### src/rtl/link_stack_pkg.sv
`default_nettype none
// ============================================================================
// Module      : link_pkg
// Description : Shared types and constants for the link_stack return-address
//               stack: default address width, count-width helper, reset value
//               and the push/pop operation encoding.
// Revision    : 1.0 - initial release
// ============================================================================
package link_pkg;

    localparam int ADDR_W     = 8;
    localparam int LR_RST_VAL = 0;

    // {pop, push} packed into a two-bit operation code.
    typedef enum logic [1:0] {
        OP_NONE = 2'b00,
        OP_PUSH = 2'b01,
        OP_POP  = 2'b10,
        OP_SWAP = 2'b11   // simultaneous push+pop: tail call
    } op_e;

    // Count must represent 0..DEPTH inclusive, hence one extra bit.
    function automatic int cnt_w(input int depth);
        return $clog2(depth) + 1;
    endfunction

endpackage
`default_nettype wire

### src/rtl/link_stack_if.sv
`default_nettype none
// ============================================================================
// Module      : link_stack_if
// Description : Call/return bus of the link stack.
//               master : drives push/push_addr/pop/clr_err, observes status.
//               slave  : the stack itself.
//               Status: top, ret_addr, ret_valid, count, empty, full, ovf, unf.
// Revision    : 1.0 - initial release
// ============================================================================
interface link_stack_if
    import link_pkg::*;
#(
    parameter int DEPTH = 8,
    parameter int AW    = ADDR_W
);
    localparam int CW = cnt_w(DEPTH);

    logic          push;
    logic [AW-1:0] push_addr;
    logic          pop;
    logic          clr_err;
    logic [AW-1:0] top;
    logic [AW-1:0] ret_addr;
    logic          ret_valid;
    logic [CW-1:0] count;
    logic          empty;
    logic          full;
    logic          ovf;
    logic          unf;

    modport master (
        output push, push_addr, pop, clr_err,
        input  top, ret_addr, ret_valid, count, empty, full, ovf, unf
    );

    modport slave (
        input  push, push_addr, pop, clr_err,
        output top, ret_addr, ret_valid, count, empty, full, ovf, unf
    );

endinterface
`default_nettype wire

### src/rtl/link_stack_mem.sv
`default_nettype none
// ============================================================================
// Module      : link_stack_mem
// Description : DEPTH x AW register array, one synchronous write port and one
//               asynchronous read port, cleared by the active-low reset.
//   clk, rst             : clock, async active-low clear
//   we_i/waddr_i/wdata_i : write port
//   raddr_i/rdata_o      : combinational read port
// Revision    : 1.0 - initial release
// ============================================================================
module link_stack_mem
    import link_pkg::*;
#(
    parameter int DEPTH = 8,
    parameter int AW    = ADDR_W
) (
    input  logic                     clk,
    input  logic                     rst,
    input  logic                     we_i,
    input  logic [$clog2(DEPTH)-1:0] waddr_i,
    input  logic [AW-1:0]            wdata_i,
    input  logic [$clog2(DEPTH)-1:0] raddr_i,
    output logic [AW-1:0]            rdata_o
);

    logic [AW-1:0] mem_q [DEPTH];

    always_ff @(posedge clk or negedge rst) begin
        if (!rst) begin
            for (int i = 0; i < DEPTH; i++) begin
                mem_q[i] <= AW'(LR_RST_VAL);
            end
        end else if (we_i) begin
            mem_q[waddr_i] <= wdata_i;
        end
    end

    assign rdata_o = mem_q[raddr_i];

endmodule
`default_nettype wire

### src/rtl/link_stack.sv
`default_nettype none
// ============================================================================
// Module      : link_stack
// Description : Hardware return-address stack. Push stores a link address,
//               pop returns the top entry through a registered ret_addr with
//               a one-cycle ret_valid pulse. Sticky ovf/unf error flags.
//   clk : system clock
//   rst : asynchronous active-low reset
//   bus : link_stack_if.slave (push, push_addr, pop, clr_err in;
//         top, ret_addr, ret_valid, count, empty, full, ovf, unf out)
// Revision    : 1.0 - initial release
// ============================================================================
module link_stack
    import link_pkg::*;
#(
    parameter int DEPTH        = 8,
    parameter int AW           = ADDR_W,
    parameter bit WRAP_ON_FULL = 1'b1
) (
    input  logic         clk,
    input  logic         rst,
    link_stack_if.slave  bus
);

    localparam int PW = $clog2(DEPTH);
    localparam int CW = cnt_w(DEPTH);

    logic [PW-1:0] head_q, head_d;
    logic [CW-1:0] count_q, count_d;
    logic [AW-1:0] ret_addr_q, ret_addr_d;
    logic          ret_valid_q, ret_valid_d;
    logic          ovf_q, ovf_d;
    logic          unf_q, unf_d;

    logic          mem_we;
    logic [PW-1:0] mem_waddr;
    logic [PW-1:0] top_idx;
    logic [AW-1:0] mem_rdata;
    logic [AW-1:0] top_val;
    logic          is_empty;
    logic          is_full;
    op_e           op;

    // head points at the next free slot; the top lives one below it and the
    // PW-bit subtraction wraps naturally because DEPTH is a power of two.
    assign top_idx  = head_q - 1'b1;
    assign is_empty = (count_q == '0);
    assign is_full  = (count_q == CW'(DEPTH));
    assign top_val  = is_empty ? AW'(LR_RST_VAL) : mem_rdata;
    assign op       = op_e'({bus.pop, bus.push});

    link_stack_mem #(
        .DEPTH (DEPTH),
        .AW    (AW)
    ) u_mem (
        .clk     (clk),
        .rst     (rst),
        .we_i    (mem_we),
        .waddr_i (mem_waddr),
        .wdata_i (bus.push_addr),
        .raddr_i (top_idx),
        .rdata_o (mem_rdata)
    );

    always_comb begin
        head_d      = head_q;
        count_d     = count_q;
        ret_addr_d  = ret_addr_q;
        ret_valid_d = 1'b0;
        // Clear first so a same-cycle error below re-sets the flag.
        ovf_d       = ovf_q & ~bus.clr_err;
        unf_d       = unf_q & ~bus.clr_err;
        mem_we      = 1'b0;
        mem_waddr   = head_q;

        unique case (op)
            OP_PUSH: begin
                if (!is_full) begin
                    mem_we  = 1'b1;
                    head_d  = head_q + 1'b1;
                    count_d = count_q + 1'b1;
                end else begin
                    ovf_d = 1'b1;
                    // Circular mode: writing at head overwrites the oldest.
                    if (WRAP_ON_FULL) begin
                        mem_we = 1'b1;
                        head_d = head_q + 1'b1;
                    end
                end
            end
            OP_POP: begin
                if (!is_empty) begin
                    ret_addr_d  = top_val;
                    ret_valid_d = 1'b1;
                    head_d      = head_q - 1'b1;
                    count_d     = count_q - 1'b1;
                end else begin
                    unf_d = 1'b1;
                end
            end
            OP_SWAP: begin
                if (!is_empty) begin
                    // Tail call: replace the top in place, depth unchanged.
                    ret_addr_d  = top_val;
                    ret_valid_d = 1'b1;
                    mem_we      = 1'b1;
                    mem_waddr   = top_idx;
                end else begin
                    unf_d   = 1'b1;
                    mem_we  = 1'b1;
                    head_d  = head_q + 1'b1;
                    count_d = count_q + 1'b1;
                end
            end
            default: ;
        endcase
    end

    always_ff @(posedge clk or negedge rst) begin
        if (!rst) begin
            head_q      <= '0;
            count_q     <= '0;
            ret_addr_q  <= AW'(LR_RST_VAL);
            ret_valid_q <= 1'b0;
            ovf_q       <= 1'b0;
            unf_q       <= 1'b0;
        end else begin
            head_q      <= head_d;
            count_q     <= count_d;
            ret_addr_q  <= ret_addr_d;
            ret_valid_q <= ret_valid_d;
            ovf_q       <= ovf_d;
            unf_q       <= unf_d;
        end
    end

    assign bus.top       = top_val;
    assign bus.ret_addr  = ret_addr_q;
    assign bus.ret_valid = ret_valid_q;
    assign bus.count     = count_q;
    assign bus.empty     = is_empty;
    assign bus.full      = is_full;
    assign bus.ovf       = ovf_q;
    assign bus.unf       = unf_q;

endmodule
`default_nettype wire

### src/flat_wrapper.sv
// flat-port wrapper written by rule: the top's interface ports become plain ports
module link_stack_flat import link_pkg::*;
#(
    parameter int DEPTH        = 8,
    parameter int AW           = ADDR_W,
    parameter bit WRAP_ON_FULL = 1'b1
)
  (clk, rst, bus_push, bus_push_addr, bus_pop, bus_clr_err, bus_top, bus_ret_addr, bus_ret_valid, bus_count, bus_empty, bus_full, bus_ovf, bus_unf);
  link_stack_if #(.DEPTH(DEPTH), .AW(AW)) bus_i ();
  input  logic clk;
  input  logic rst;
  input wire logic [$bits(bus_i.push)-1:0] bus_push;
  input wire logic [$bits(bus_i.push_addr)-1:0] bus_push_addr;
  input wire logic [$bits(bus_i.pop)-1:0] bus_pop;
  input wire logic [$bits(bus_i.clr_err)-1:0] bus_clr_err;
  output wire logic [$bits(bus_i.top)-1:0] bus_top;
  output wire logic [$bits(bus_i.ret_addr)-1:0] bus_ret_addr;
  output wire logic [$bits(bus_i.ret_valid)-1:0] bus_ret_valid;
  output wire logic [$bits(bus_i.count)-1:0] bus_count;
  output wire logic [$bits(bus_i.empty)-1:0] bus_empty;
  output wire logic [$bits(bus_i.full)-1:0] bus_full;
  output wire logic [$bits(bus_i.ovf)-1:0] bus_ovf;
  output wire logic [$bits(bus_i.unf)-1:0] bus_unf;
  assign bus_i.push = bus_push;
  assign bus_i.push_addr = bus_push_addr;
  assign bus_i.pop = bus_pop;
  assign bus_i.clr_err = bus_clr_err;
  assign bus_top = bus_i.top;
  assign bus_ret_addr = bus_i.ret_addr;
  assign bus_ret_valid = bus_i.ret_valid;
  assign bus_count = bus_i.count;
  assign bus_empty = bus_i.empty;
  assign bus_full = bus_i.full;
  assign bus_ovf = bus_i.ovf;
  assign bus_unf = bus_i.unf;
  link_stack #(.DEPTH(DEPTH), .AW(AW), .WRAP_ON_FULL(WRAP_ON_FULL)) u_core (.clk(clk), .rst(rst), .bus(bus_i));
endmodule
### config.mk
export PLATFORM = asap7
export DESIGN_NAME = link_stack_flat
export DESIGN_NICKNAME = d
export VERILOG_FILES = /design/src/rtl/link_stack_pkg.sv /design/src/rtl/link_stack_if.sv /design/src/rtl/link_stack_mem.sv /design/src/rtl/link_stack.sv /design/src/flat_wrapper.sv
export SDC_FILE = /design/constraint.sdc
export NUM_CORES = 1
export LEC_CHECK = 0
export BUFFER_PORTS_ARGS = -buffer_cell BUFx4_ASAP7_75t_R
export CAP_MARGIN = 15
export CORE_MARGIN = 2
export CORE_UTILIZATION = 55
export CORNER = BC
export CTS_BUF_LIST = BUFx16f_ASAP7_75t_R
export DETAILED_ROUTE_END_ITERATION = 12
export GPL_ROUTABILITY_DRIVEN = 0
export PLACE_DENSITY = 0.83
export SYNTH_ARGS = -nofsm -noshare
export SYNTH_HDL_FRONTEND = slang
export SYNTH_HIERARCHICAL = 1
export SYNTH_MINIMUM_KEEP_SIZE = 0
export SYNTH_SLANG_ARGS = --single-unit
### constraint.sdc
# times in ps, capacitances in fF
create_clock -name clk -period 420 [get_ports clk]
set_input_delay 84 -clock clk [delete_from_list [all_inputs] [get_ports clk]]
set_output_delay 84 -clock clk [all_outputs]
set_load 3 [all_outputs]
==> results.md, run 1 <==
- # diodes: 0
- Part of the Yosys area used for sequential elements: 47.0%
- Classification of the worst-slack hold path: reg2reg
- Share of cells above drive strength 1: 28.4%
- CTS Hold Bufs: 0
- Detailed-routed wire length on M3: 607 um
- Commonest cells after routing, fill and taps aside: DFFASRHQNx1 (82), TIEHIx1 (82), NAND2x1 (59)
- Hold violation total from the final report: 0
- Core outline area: 118 um2
- Worst IR Drop VDD: 14.6 mV
- Arrival @ worst endpoint: 282 ps
- Maximum fanout along the worst path: 8
- Wire length on M4: 132 um
- Root Driver: BUFx16f
- Final routed wire length divided by cell count: 1.92 um
- Pre-CTS WS: 70.8 ps
- Count of vias placed by the detailed router: 4368
- Pwr/cell area: 29000 mW/mm2
- Pleak: 38.6 nW
- Cell with the biggest individual delay on the critical path: DFFASRHQNx1
- Final period demand of the worst path: 366 ps
- Average cell area after synthesis: 0.145 um2
- Number of pins with negative max-slew slack in the final report: 0
- Largest buffer count on any clock path: 2
- Pin count of the biggest net entering global routing: 83
- Cell-by-cell listing of the critical path: NAND2x1 -> XNOR2x2 -> NOR2x1 -> OA211x2 -> OR4x1 -> AND2x2 -> BUFx4
- Number of global-route vias before repair: 3987
- Count of yosys warnings during synthesis: 34
- Inserted Clock Buffers: 9
- Non-filler cells, final: 640
- Final critical-path share of the clock period: 87.2%
- Site Rows: 40
- H-tree levels: 3
- Status: complete, no violations
- Vertical extent of the die: 15.0 um
- Routed wire length: 1230 um
- Sum of negative setup slack: 0 ps
- Final worst setup slack: 53.6 ps
- Die outline area: 224 um2
- Number of remaining DRC errors: 0
- Category of the most critical setup path: reg2out
- Ports: 38
- Iteration-0 DRC count of the detailed router: 105
- Number of iterations in the first detailed-routing pass: 4
- Clock-pin slew of the registers on the worst-case setup and hold paths: 9 ps
- Max_cap viols: 0
- Final setup violation count: 0
- Total global routing track utilization: 6.66%
- Max-slew headroom at the worst pin: 38.2%
- Clock Skews: 2.62 ps
- Remaining number of nets flagged by the antenna check after routing: 0
- Element type at the critical path start: flop
- Buffers and inverters on the worst path: 1
- Number of gates resized after CTS: 0
- Net total in the final layout: 569
- Synthesized area: 66.2 um2
- Syn Inst Count: 456
- Routed via count divided by cell count: 6.83
- Placed cell count: 624
- Clock Sink Count: 82
- Highest Clock Rate: 2730 MHz
- First-pass GRT wire length: 1990 um
- Total global routing overflow: 0
- Total setup buffers inserted after CTS: 0
- Number of synthesized register bits: 82
- Number of different library cells in the post-synthesis netlist: 33
- Number of buffer cells added on primary ports: 37
- Sum of routed wire segments on M2: 464 um
- Setup repair after global routing missed its margin: no
- Hpwl dp: 840 um
- CP Capture Type: output port
- Cell family with the largest share of critical-path delay: simple AND/OR/NAND/NOR gates
- Initial Utilization: 56.2%
- TritonCTS clock tree: done
- Die Width: 15.0 um
- Required time reported for the critical path endpoint: 336 ps
- Transition at the pin with the smallest max-transition slack: 198 ps
- P&R area growth vs syn: 13.3%
- Uppermost signal routing layer after detailed routing: M5
- Post-Route Utilization: 63.7%
- Clock Latency Late Sink: 38 ps
- Delay of the slowest cell on the worst path: 58 ps
- Smallest hold slack: 46.5 ps
-- synthesized netlist by cell type, drive strengths merged --
cell	n	area share [%]
OA22	1	0.22
AO32	2	0.35
AND4	5	0.77
AND3	5	0.84
NOR2	43	5.7
TIEHI	2	0.13
AO21	47	6.3
OA211	33	5.8
OAI21	2	0.35
OR2	1	0.13
DFFASRHQN	82	47
OR3	7	0.92
XNOR2	10	2.4
FA	1	0.31
XOR2	2	0.48
BUF	31	6.8
OR4	13	2.0
NAND2	60	8.0
OA21	29	4.5
INV	59	4.2
NAND3	1	0.24
AND2	20	2.6
-- worst min-delay path, cell delays in order, from the launching register on --
cell         delay, ps
DFFASRHQNx1         37
INVx1                7
AO32x1              14
-- logic make-up after synthesis --
group / synth area share, %
flip-flops: 47.0
XOR/XNOR: 2.93
adder cells (fa/ha/maj): 0.308
AO/OA/AOI/OAI: 17.5
AND/OR/NAND/NOR: 21.3
buffers and inverters: 11.0
other: 0.132
-- cell type report --
cell class                      count  area (um2)
Multi-Input combinational cell    282        27.8
Fill cell                         558        42.8
Timing Repair Buffer               39        3.95
Clock inverter                      7       0.627
Tap cell                           80        2.33
Sequential cell                    82        31.1
Inverter                           59        2.76
Tie cell                           82        3.59
Clock buffer                        9        2.89
-- metrics by stage --
step / instance area (um2) / power (W)
floorplan: 69.7 / 0.00165
global placement: 71.5 / 0.00182
detailed placement: 71.5 / 0.00183
CTS: 75.0 / 0.00218
global route: 75.0 / 0.00224
finish: 75.0 / 0.00217
-- worst paths after layout --
path | slack (ps) | from | endpoint | depth (start not counted)
min in group asynchronous | 64 | rst | u_core/bus.count[3]$_DFFE_PN0P_ | 1
max reg2reg | 68 | u_core/bus.count[0]$_DFFE_PN0P_ | u_core/u_mem/mem_q[12]$_DFFE_PN0P_ | 10
max | 54 | u_core/head_q[1]$_DFFE_PN0P_ | bus_top[6] | 7
min | 47 | u_core/bus.unf$_DFF_PN0_ | u_core/bus.unf$_DFF_PN0_ | 2
max in group asynchronous | 295 | rst | u_core/u_mem/mem_q[36]$_DFFE_PN0P_ | 1
min reg2reg | 47 | u_core/bus.unf$_DFF_PN0_ | u_core/bus.unf$_DFF_PN0_ | 2
-- where the power goes --
group	internal, W	leakage (nW)	switching [W]	total, W
Clock	0.000205	3.41	0.000137	0.000342
Combinational	0.000648	25.5	0.000545	0.00119
Sequential	0.000511	9.72	0.000125	0.000636
-- state kept, by name, summed over array words and instances (netlist names) --
| register | cells |
|---|---|
| u_core/bus.count | 4 |
| u_core/u_mem/mem_q | 64 |
| u_core/bus.unf | 1 |
| u_core/bus.ovf | 1 |
| u_core/bus.ret_addr | 8 |
| u_core/bus.ret_valid | 1 |
| u_core/head_q | 3 |
-- metal layers --
metal	GRT usage [%]	up-vias
M4	1.71	24
M5	1.43	0
M2	15.8	2452
M6	0	0
M3	13.5	300
M1	-	1592
M7	0	-
No activity file was read; power rests on OpenSTA's default activity.
==> inputs of run 2 (changes only) <==
--- a/config.mk
+++ b/config.mk
@@ -10,10 +10,11 @@
 export CORE_MARGIN = 2
 export CORE_UTILIZATION = 55
 export CORNER = BC
-export CTS_BUF_LIST = BUFx16f_ASAP7_75t_R
+export CTS_BUF_LIST = BUFx8_ASAP7_75t_R
 export DETAILED_ROUTE_END_ITERATION = 12
 export GPL_ROUTABILITY_DRIVEN = 0
 export PLACE_DENSITY = 0.83
+export SLEW_MARGIN = 20
 export SYNTH_ARGS = -nofsm -noshare
 export SYNTH_HDL_FRONTEND = slang
 export SYNTH_HIERARCHICAL = 1
==> results.md, run 2 (same netlist as run 1, synthesis figures left out) <==
- Status: complete, no violations
- Classification of the worst-slack hold path: reg2reg
- Clock Skews: 3.25 ps (+0.627 ps)
- P&R area growth vs syn: 11.3%
- Die outline area: 224 um2 (unchanged)
- Number of pins with negative max-slew slack in the final report: 0 (unchanged)
- Number of iterations in the first detailed-routing pass: 4 (unchanged)
- Total area of sequential cells: 31.1 um2 (unchanged)
- CTS Hold Bufs: 0 (unchanged)
- Highest Clock Rate: 2710 MHz (-0.87%)
- HP Start: u_core/bus.unf$_DFF_PN0_
- Initial Utilization: 56.2% (unchanged)
- Number of gates resized after CTS: 0 (unchanged)
- Clock Sink Count: 82 (unchanged)
- CP Capture Type: output port
- Register-to-register setup slack: 69 ps (about the same)
- Register with the most flip-flops: u_core/u_mem/mem_q
- Final period demand of the worst path: 370 ps (+3.23 ps)
- Pwr/cell area: 27800 mW/mm2 (-3.9%)
- Root Driver: BUFx8
- Total global routing overflow: 0 (unchanged)
- Sum of negative setup slack: 0 ps (unchanged)
- Net total in the final layout: 569 (unchanged)
- Core outline area: 118 um2 (unchanged)
- Remaining number of nets flagged by the antenna check after routing: 0 (unchanged)
- Worst IR Drop VDD: 15.1 mV (+2.8%)
- TritonCTS clock tree: done
- Wire length on M4: 128 um (-3.0%)
- Max_cap viols: 0 (unchanged)
- Required time reported for the critical path endpoint: 336 ps (about the same)
- Ports: 38 (unchanged)
- Clock-pin slew of the registers on the worst-case setup and hold paths: 13 ps (+4 ps)
- Element type at the critical path start: flop
- Number of stages on the worst hold path: 2 (unchanged)
- Sum of routed wire segments on M2: 474 um (+2.2%)
- Count of vias placed by the detailed router: 4332 (-0.82%)
- Crit Reg-Reg Startpoint: u_core/bus.count[0]$_DFFE_PN0P_
- Routed via count divided by cell count: 6.77 (-0.82%)
- Max-slew headroom at the worst pin: 19.2% (-19 points)
- Max FFs per register: 64 (unchanged)
- Commonest cells after routing, fill and taps aside: DFFASRHQNx1 (82), TIEHIx1 (82), NAND2x1 (59)
- Worst reg2reg endpoint: u_core/u_mem/mem_q[40]$_DFFE_PN0P_
- Final setup violation count: 0 (unchanged)
- Largest buffer count on any clock path: 2 (unchanged)
- Site Rows: 40 (unchanged)
- Share of cells above drive strength 1: 28.4% (unchanged)
- Pre-CTS WS: 70.8 ps (unchanged)
- Number of buffer cells added on primary ports: 37 (unchanged)
- Final critical-path share of the clock period: 88.0% (+0.77 points)
- First-pass GRT wire length: 1970 um (-0.86%)
- # diodes: 0 (unchanged)
- Routed wire length: 1220 um (-0.98%)
- End point of the worst hold path: u_core/bus.unf$_DFF_PN0_
- Arrival @ worst endpoint: 286 ps (+3 ps)
- Number of global-route vias before repair: 3961 (-0.65%)
- Total setup buffers inserted after CTS: 0 (unchanged)
- Transition at the pin with the smallest max-transition slack: 258 ps (+60.7 ps)
- Maximum fanout along the worst path: 8 (unchanged)
- Fillers: 570 (+2.2%)
- Final worst setup slack: 50.4 ps (-3.23 ps)
- Iteration-0 DRC count of the detailed router: 136 (+30%)
- Pleak: 37.1 nW (-4.1%)
- Category of the most critical setup path: reg2out
- Uppermost signal routing layer after detailed routing: M5
- Clock Latency Late Sink: 42 ps (+4 ps)
- Inserted Clock Buffers: 9 (unchanged)
- Pin count of the biggest net entering global routing: 83 (unchanged)
- Hpwl dp: 840 um (unchanged)
- Die Width: 15.0 um (unchanged)
- Number of remaining DRC errors: 0 (unchanged)
- Setup repair after global routing missed its margin: no
- Detailed-routed wire length on M3: 590 um (-2.8%)
- Footprint of the multi-input gates: 27.8 um2 (unchanged)
- Hold violation total from the final report: 0 (unchanged)
- Total global routing track utilization: 6.60% (-0.058 points)
- Count of cells along the worst register-to-register path: 10 (unchanged)
- Vertical extent of the die: 15.0 um (unchanged)
- Final routed wire length divided by cell count: 1.90 um (-0.98%)
- H-tree levels: 3 (unchanged)
-- run 2: cell count changes in the layout (fill, tap and decap cells not counted) --
cell,change
BUFx8,+9
BUFx16f,-9
-- run 2: metrics by stage --
step           utilization, %  total power (W)  hold WS [ps]  cells  instance area [um2]
2_1_floorplan               -          0.00165          46.5    536                 69.7
3_5_place_dp             60.7          0.00183          46.8    624                 71.5
5_1_grt                  62.5          0.00212          48.3    640                 73.7
3_3_place_gp             60.7          0.00182          45.8    624                 71.5
6_report                 62.5          0.00205          46.5    640                 73.7
4_1_cts                  62.5          0.00206          47.1    640                 73.7
-- run 2: area by class of cell --
class,instances,area share [%]
clock buffers,9,2.14
clock inverters,7,0.851
inverters,59,3.74
multi-input cells,282,37.7
flip-flops and latches,82,42.2
well taps,80,3.17
tie cells,82,4.87
repair buffers,39,5.36
-- run 2: how the worst max path moves through the flow --
stage | start | to | cells past startpoint
4_1_cts | u_core/head_q[1]$_DFFE_PN0P_ | bus_top[6] | 7
3_5_place_dp | bus_pop | u_core/u_mem/mem_q[12]$_DFFE_PN0P_ | 9
3_3_place_gp | bus_pop | u_core/u_mem/mem_q[11]$_DFFE_PN0P_ | 9
5_1_grt | u_core/head_q[1]$_DFFE_PN0P_ | bus_top[6] | 7
6_report | u_core/head_q[1]$_DFFE_PN0P_ | bus_top[6] | 7
2_1_floorplan | u_core/bus.count[0]$_DFFE_PN0P_ | u_core/u_mem/mem_q[13]$_DFFE_PN0P_ | 14
-- run 2: critical path, stage by stage, from the launching register on --
cell and delay (ps):
DFFASRHQNx1 59, NAND2x1 19, XNOR2x2 29, NOR2x1 24, OA211x2 38, OR4x1 33, AND2x2 19, BUFx4 20
-- run 2: layer usage --
layer | GRT usage [%] | vias to the layer above
M4 | 2.09 | 17
M1 | - | 1592
M3 | 13.1 | 303
M2 | 15.8 | 2420
M7 | 0 | -
M5 | 1.27 | 0
M6 | 0 | 0
-- run 2: power breakdown --
group	leakage, nW	internal (W)	switching [W]
registers	9.72	0.000510	0.000125
clock network	1.84	0.000108	0.000117
logic	25.5	0.000648	0.000542
total	37.1	0.00127	0.000784
==> inputs of run 3 (changes only) <==
--- a/config.mk
+++ b/config.mk
@@ -8,12 +8,12 @@
 export BUFFER_PORTS_ARGS = -buffer_cell BUFx4_ASAP7_75t_R
 export CAP_MARGIN = 15
 export CORE_MARGIN = 2
-export CORE_UTILIZATION = 55
+export CORE_UTILIZATION = 45
 export CORNER = BC
 export CTS_BUF_LIST = BUFx8_ASAP7_75t_R
 export DETAILED_ROUTE_END_ITERATION = 12
 export GPL_ROUTABILITY_DRIVEN = 0
-export PLACE_DENSITY = 0.83
+export PLACE_DENSITY = 0.71
 export SLEW_MARGIN = 20
 export SYNTH_ARGS = -nofsm -noshare
 export SYNTH_HDL_FRONTEND = slang
==> results.md, run 3 (same netlist as run 1, synthesis figures left out) <==
- Status: complete, no violations
- Non-filler cells, final: 646 (+0.94%)
- H-tree levels: 3 (unchanged)
- Highest Clock Rate: 2730 MHz (+0.88%)
- Largest buffer count on any clock path: 2 (unchanged)
- Classification of the worst-slack hold path: reg2reg
- Maximum fanout along the worst path: 8 (unchanged)
- Hpwl dp: 862 um (+2.6%)
- Number of pins with negative max-slew slack in the final report: 0 (unchanged)
- Smallest hold slack: 46.8 ps (+0.249 ps)
- Ports: 38 (unchanged)
- Total global routing track utilization: 5.82% (-0.78 points)
- Final critical-path share of the clock period: 87.2% (-0.77 points)
- P&R area growth vs syn: 11.3% (about the same)
- Count of cells along the worst register-to-register path: 10 (unchanged)
- Final setup violation count: 0 (unchanged)
- Total setup buffers inserted after CTS: 0 (unchanged)
- Sw Ratio: 37.7% (-0.52 points)
- Root Driver: BUFx8
- Pleak: 36.9 nW (-0.47%)
- Number of buffer cells added on primary ports: 37 (unchanged)
- Register with the most flip-flops: u_core/u_mem/mem_q
- Clock Sink Count: 82 (unchanged)
- Die Width: 16.1 um (+7.7%)
- Number of iterations in the first detailed-routing pass: 4 (unchanged)
- Max-slew headroom at the worst pin: 34.2% (+15 points)
- Clock Latency Late Sink: 40 ps (-2 ps)
- Flop pwr share: 31.1% (+0.2 points)
- Hold violation total from the final report: 0 (unchanged)
- Inserted Clock Buffers: 9 (unchanged)
- Max_cap viols: 0 (unchanged)
- Power share of the combinational group: 58.5% (+0.4 points)
- CTS Hold Bufs: 0 (unchanged)
- Remaining number of nets flagged by the antenna check after routing: 0 (unchanged)
- Number of remaining DRC errors: 0 (unchanged)
- Final period demand of the worst path: 366 ps (-3.24 ps)
- Max FFs per register: 64 (unchanged)
- Category of the most critical setup path: reg2out
- Routed wire length: 1240 um (+1.6%)
- Share of cells above drive strength 1: 28.0% (-0.44 points)
- Initial Utilization: 46.3% (-9.9 points)
- Number of global-route vias before repair: 3810 (-3.8%)
- Arrival @ worst endpoint: 282 ps (-3 ps)
- Commonest cells after routing, fill and taps aside: DFFASRHQNx1 (82), TIEHIx1 (82), NAND2x1 (59)
- Cell Int Power: 0.00127 W (+0.32%)
- Net total in the final layout: 569 (unchanged)
- Vertical extent of the die: 16.1 um (+7.7%)
- Post-route cell area: 73.7 um2 (about the same)
- Count of vias placed by the detailed router: 4190 (-3.3%)
- Placed cell count: 632 (+1.3%)
- Element type at the critical path start: flop
- Required time reported for the critical path endpoint: 336 ps (about the same)
- Clock-pin slew of the registers on the worst-case setup and hold paths: 12 ps (about the same)
- Clk pwr share: 10.4% (-0.6 points)
- Final routed wire length divided by cell count: 1.91 um (+0.70%)
- TritonCTS clock tree: done
- Sw power: 0.000770 W (-1.9%)
- Transition at the pin with the smallest max-transition slack: 211 ps (-47.8 ps)
- Site Rows: 44 (+10%)
- Core outline area: 143 um2 (+21%)
- Pin count of the biggest net entering global routing: 83 (unchanged)
- Worst IR Drop VDD: 6.21 mV (-59%)
- Routed via count divided by cell count: 6.49 (-4.2%)
- Total global routing overflow: 0 (unchanged)
- Pwr/cell area: 27700 mW/mm2 (-0.55%)
- Setup repair after global routing missed its margin: no
- # diodes: 0 (unchanged)
- Clock Skews: 2.01 ps (-1.24 ps)
- Number of gates resized after CTS: 0 (unchanged)
- CP Capture Type: output port
- First-pass GRT wire length: 1970 um (-0.15%)
- Iteration-0 DRC count of the detailed router: 115 (-15%)
- Number of stages on the worst hold path: 2 (unchanged)
- Cell Area, Placed: 71.7 um2 (+0.33%)
- Sum of negative setup slack: 0 ps (unchanged)
- Die outline area: 260 um2 (+16%)
## run 3: power groups by stage
| stage | combinational [W] | sequential, W | clock [W] |
|---|---|---|---|
| floorplan | 0.00104 | 0.000611 | 0 |
| global placement | 0.00118 | 0.000638 | 0 |
| detailed placement | 0.00119 | 0.000639 | 0 |
| CTS | 0.00120 | 0.000633 | 0.000215 |
| global route | 0.00125 | 0.000642 | 0.000226 |
| finish | 0.00119 | 0.000634 | 0.000213 |
## run 3: path summary, 6_finish.rpt
path / startpoint / end / slack, ps
worst max-delay path: u_core/head_q[1]$_DFFE_PN0P_ / bus_top[4] / 54
worst min-delay path: u_core/bus.unf$_DFF_PN0_ / u_core/bus.unf$_DFF_PN0_ / 47
worst max register to register: u_core/bus.count[0]$_DFFE_PN0P_ / u_core/u_mem/mem_q[46]$_DFFE_PN0P_ / 71
worst min register to register: u_core/bus.unf$_DFF_PN0_ / u_core/bus.unf$_DFF_PN0_ / 47
max in group asynchronous: rst / u_core/u_mem/mem_q[61]$_DFFE_PN0P_ / 302
min in group asynchronous: rst / u_core/bus.count[1]$_DFFE_PN0P_ / 51
## run 3: metrics by stage
stage	util [%]	power (W)	worst slack, ps
floorplan	-	0.00165	125
global placement	50.1	0.00182	77.8
detailed placement	50.1	0.00183	72.9
CTS	51.5	0.00205	51.5
global route	51.5	0.00212	42.1
finish	51.5	0.00204	53.6
## run 3: critical path, cell delays in order (launching register included)
cell and delay (ps):
DFFASRHQNx1 58, NAND2x1 19, XNOR2x2 29, NOR2x1 23, OA211x2 35, OR4x1 34
AND2x2 20, BUFx4 19
## run 3: final cells by class
class                   instances  area [um2]
clock inverters                 4       0.248
clock buffers                  10        1.75
inverters                      59        2.76
well taps                      88        2.57
multi-input cells             282        27.8
tie cells                      82        3.59
repair buffers                 39        3.95
flip-flops and latches         82        31.1
fillers                       754        69.3
## run 3: layer usage
metal / GRT usage (%) / part of all wire [%] / wire, um / up-vias
M1: - / - / - / 1590
M2: 14.5 / 43 / 527 / 2374
M3: 10.9 / 46 / 574 / 209
M4: 1.33 / 8.9 / 110 / 17
M5: 1.78 / 1.9 / 24 / 0
M6: 0 / 0 / 0 / 0
M7: 0 / 0 / 0 / -
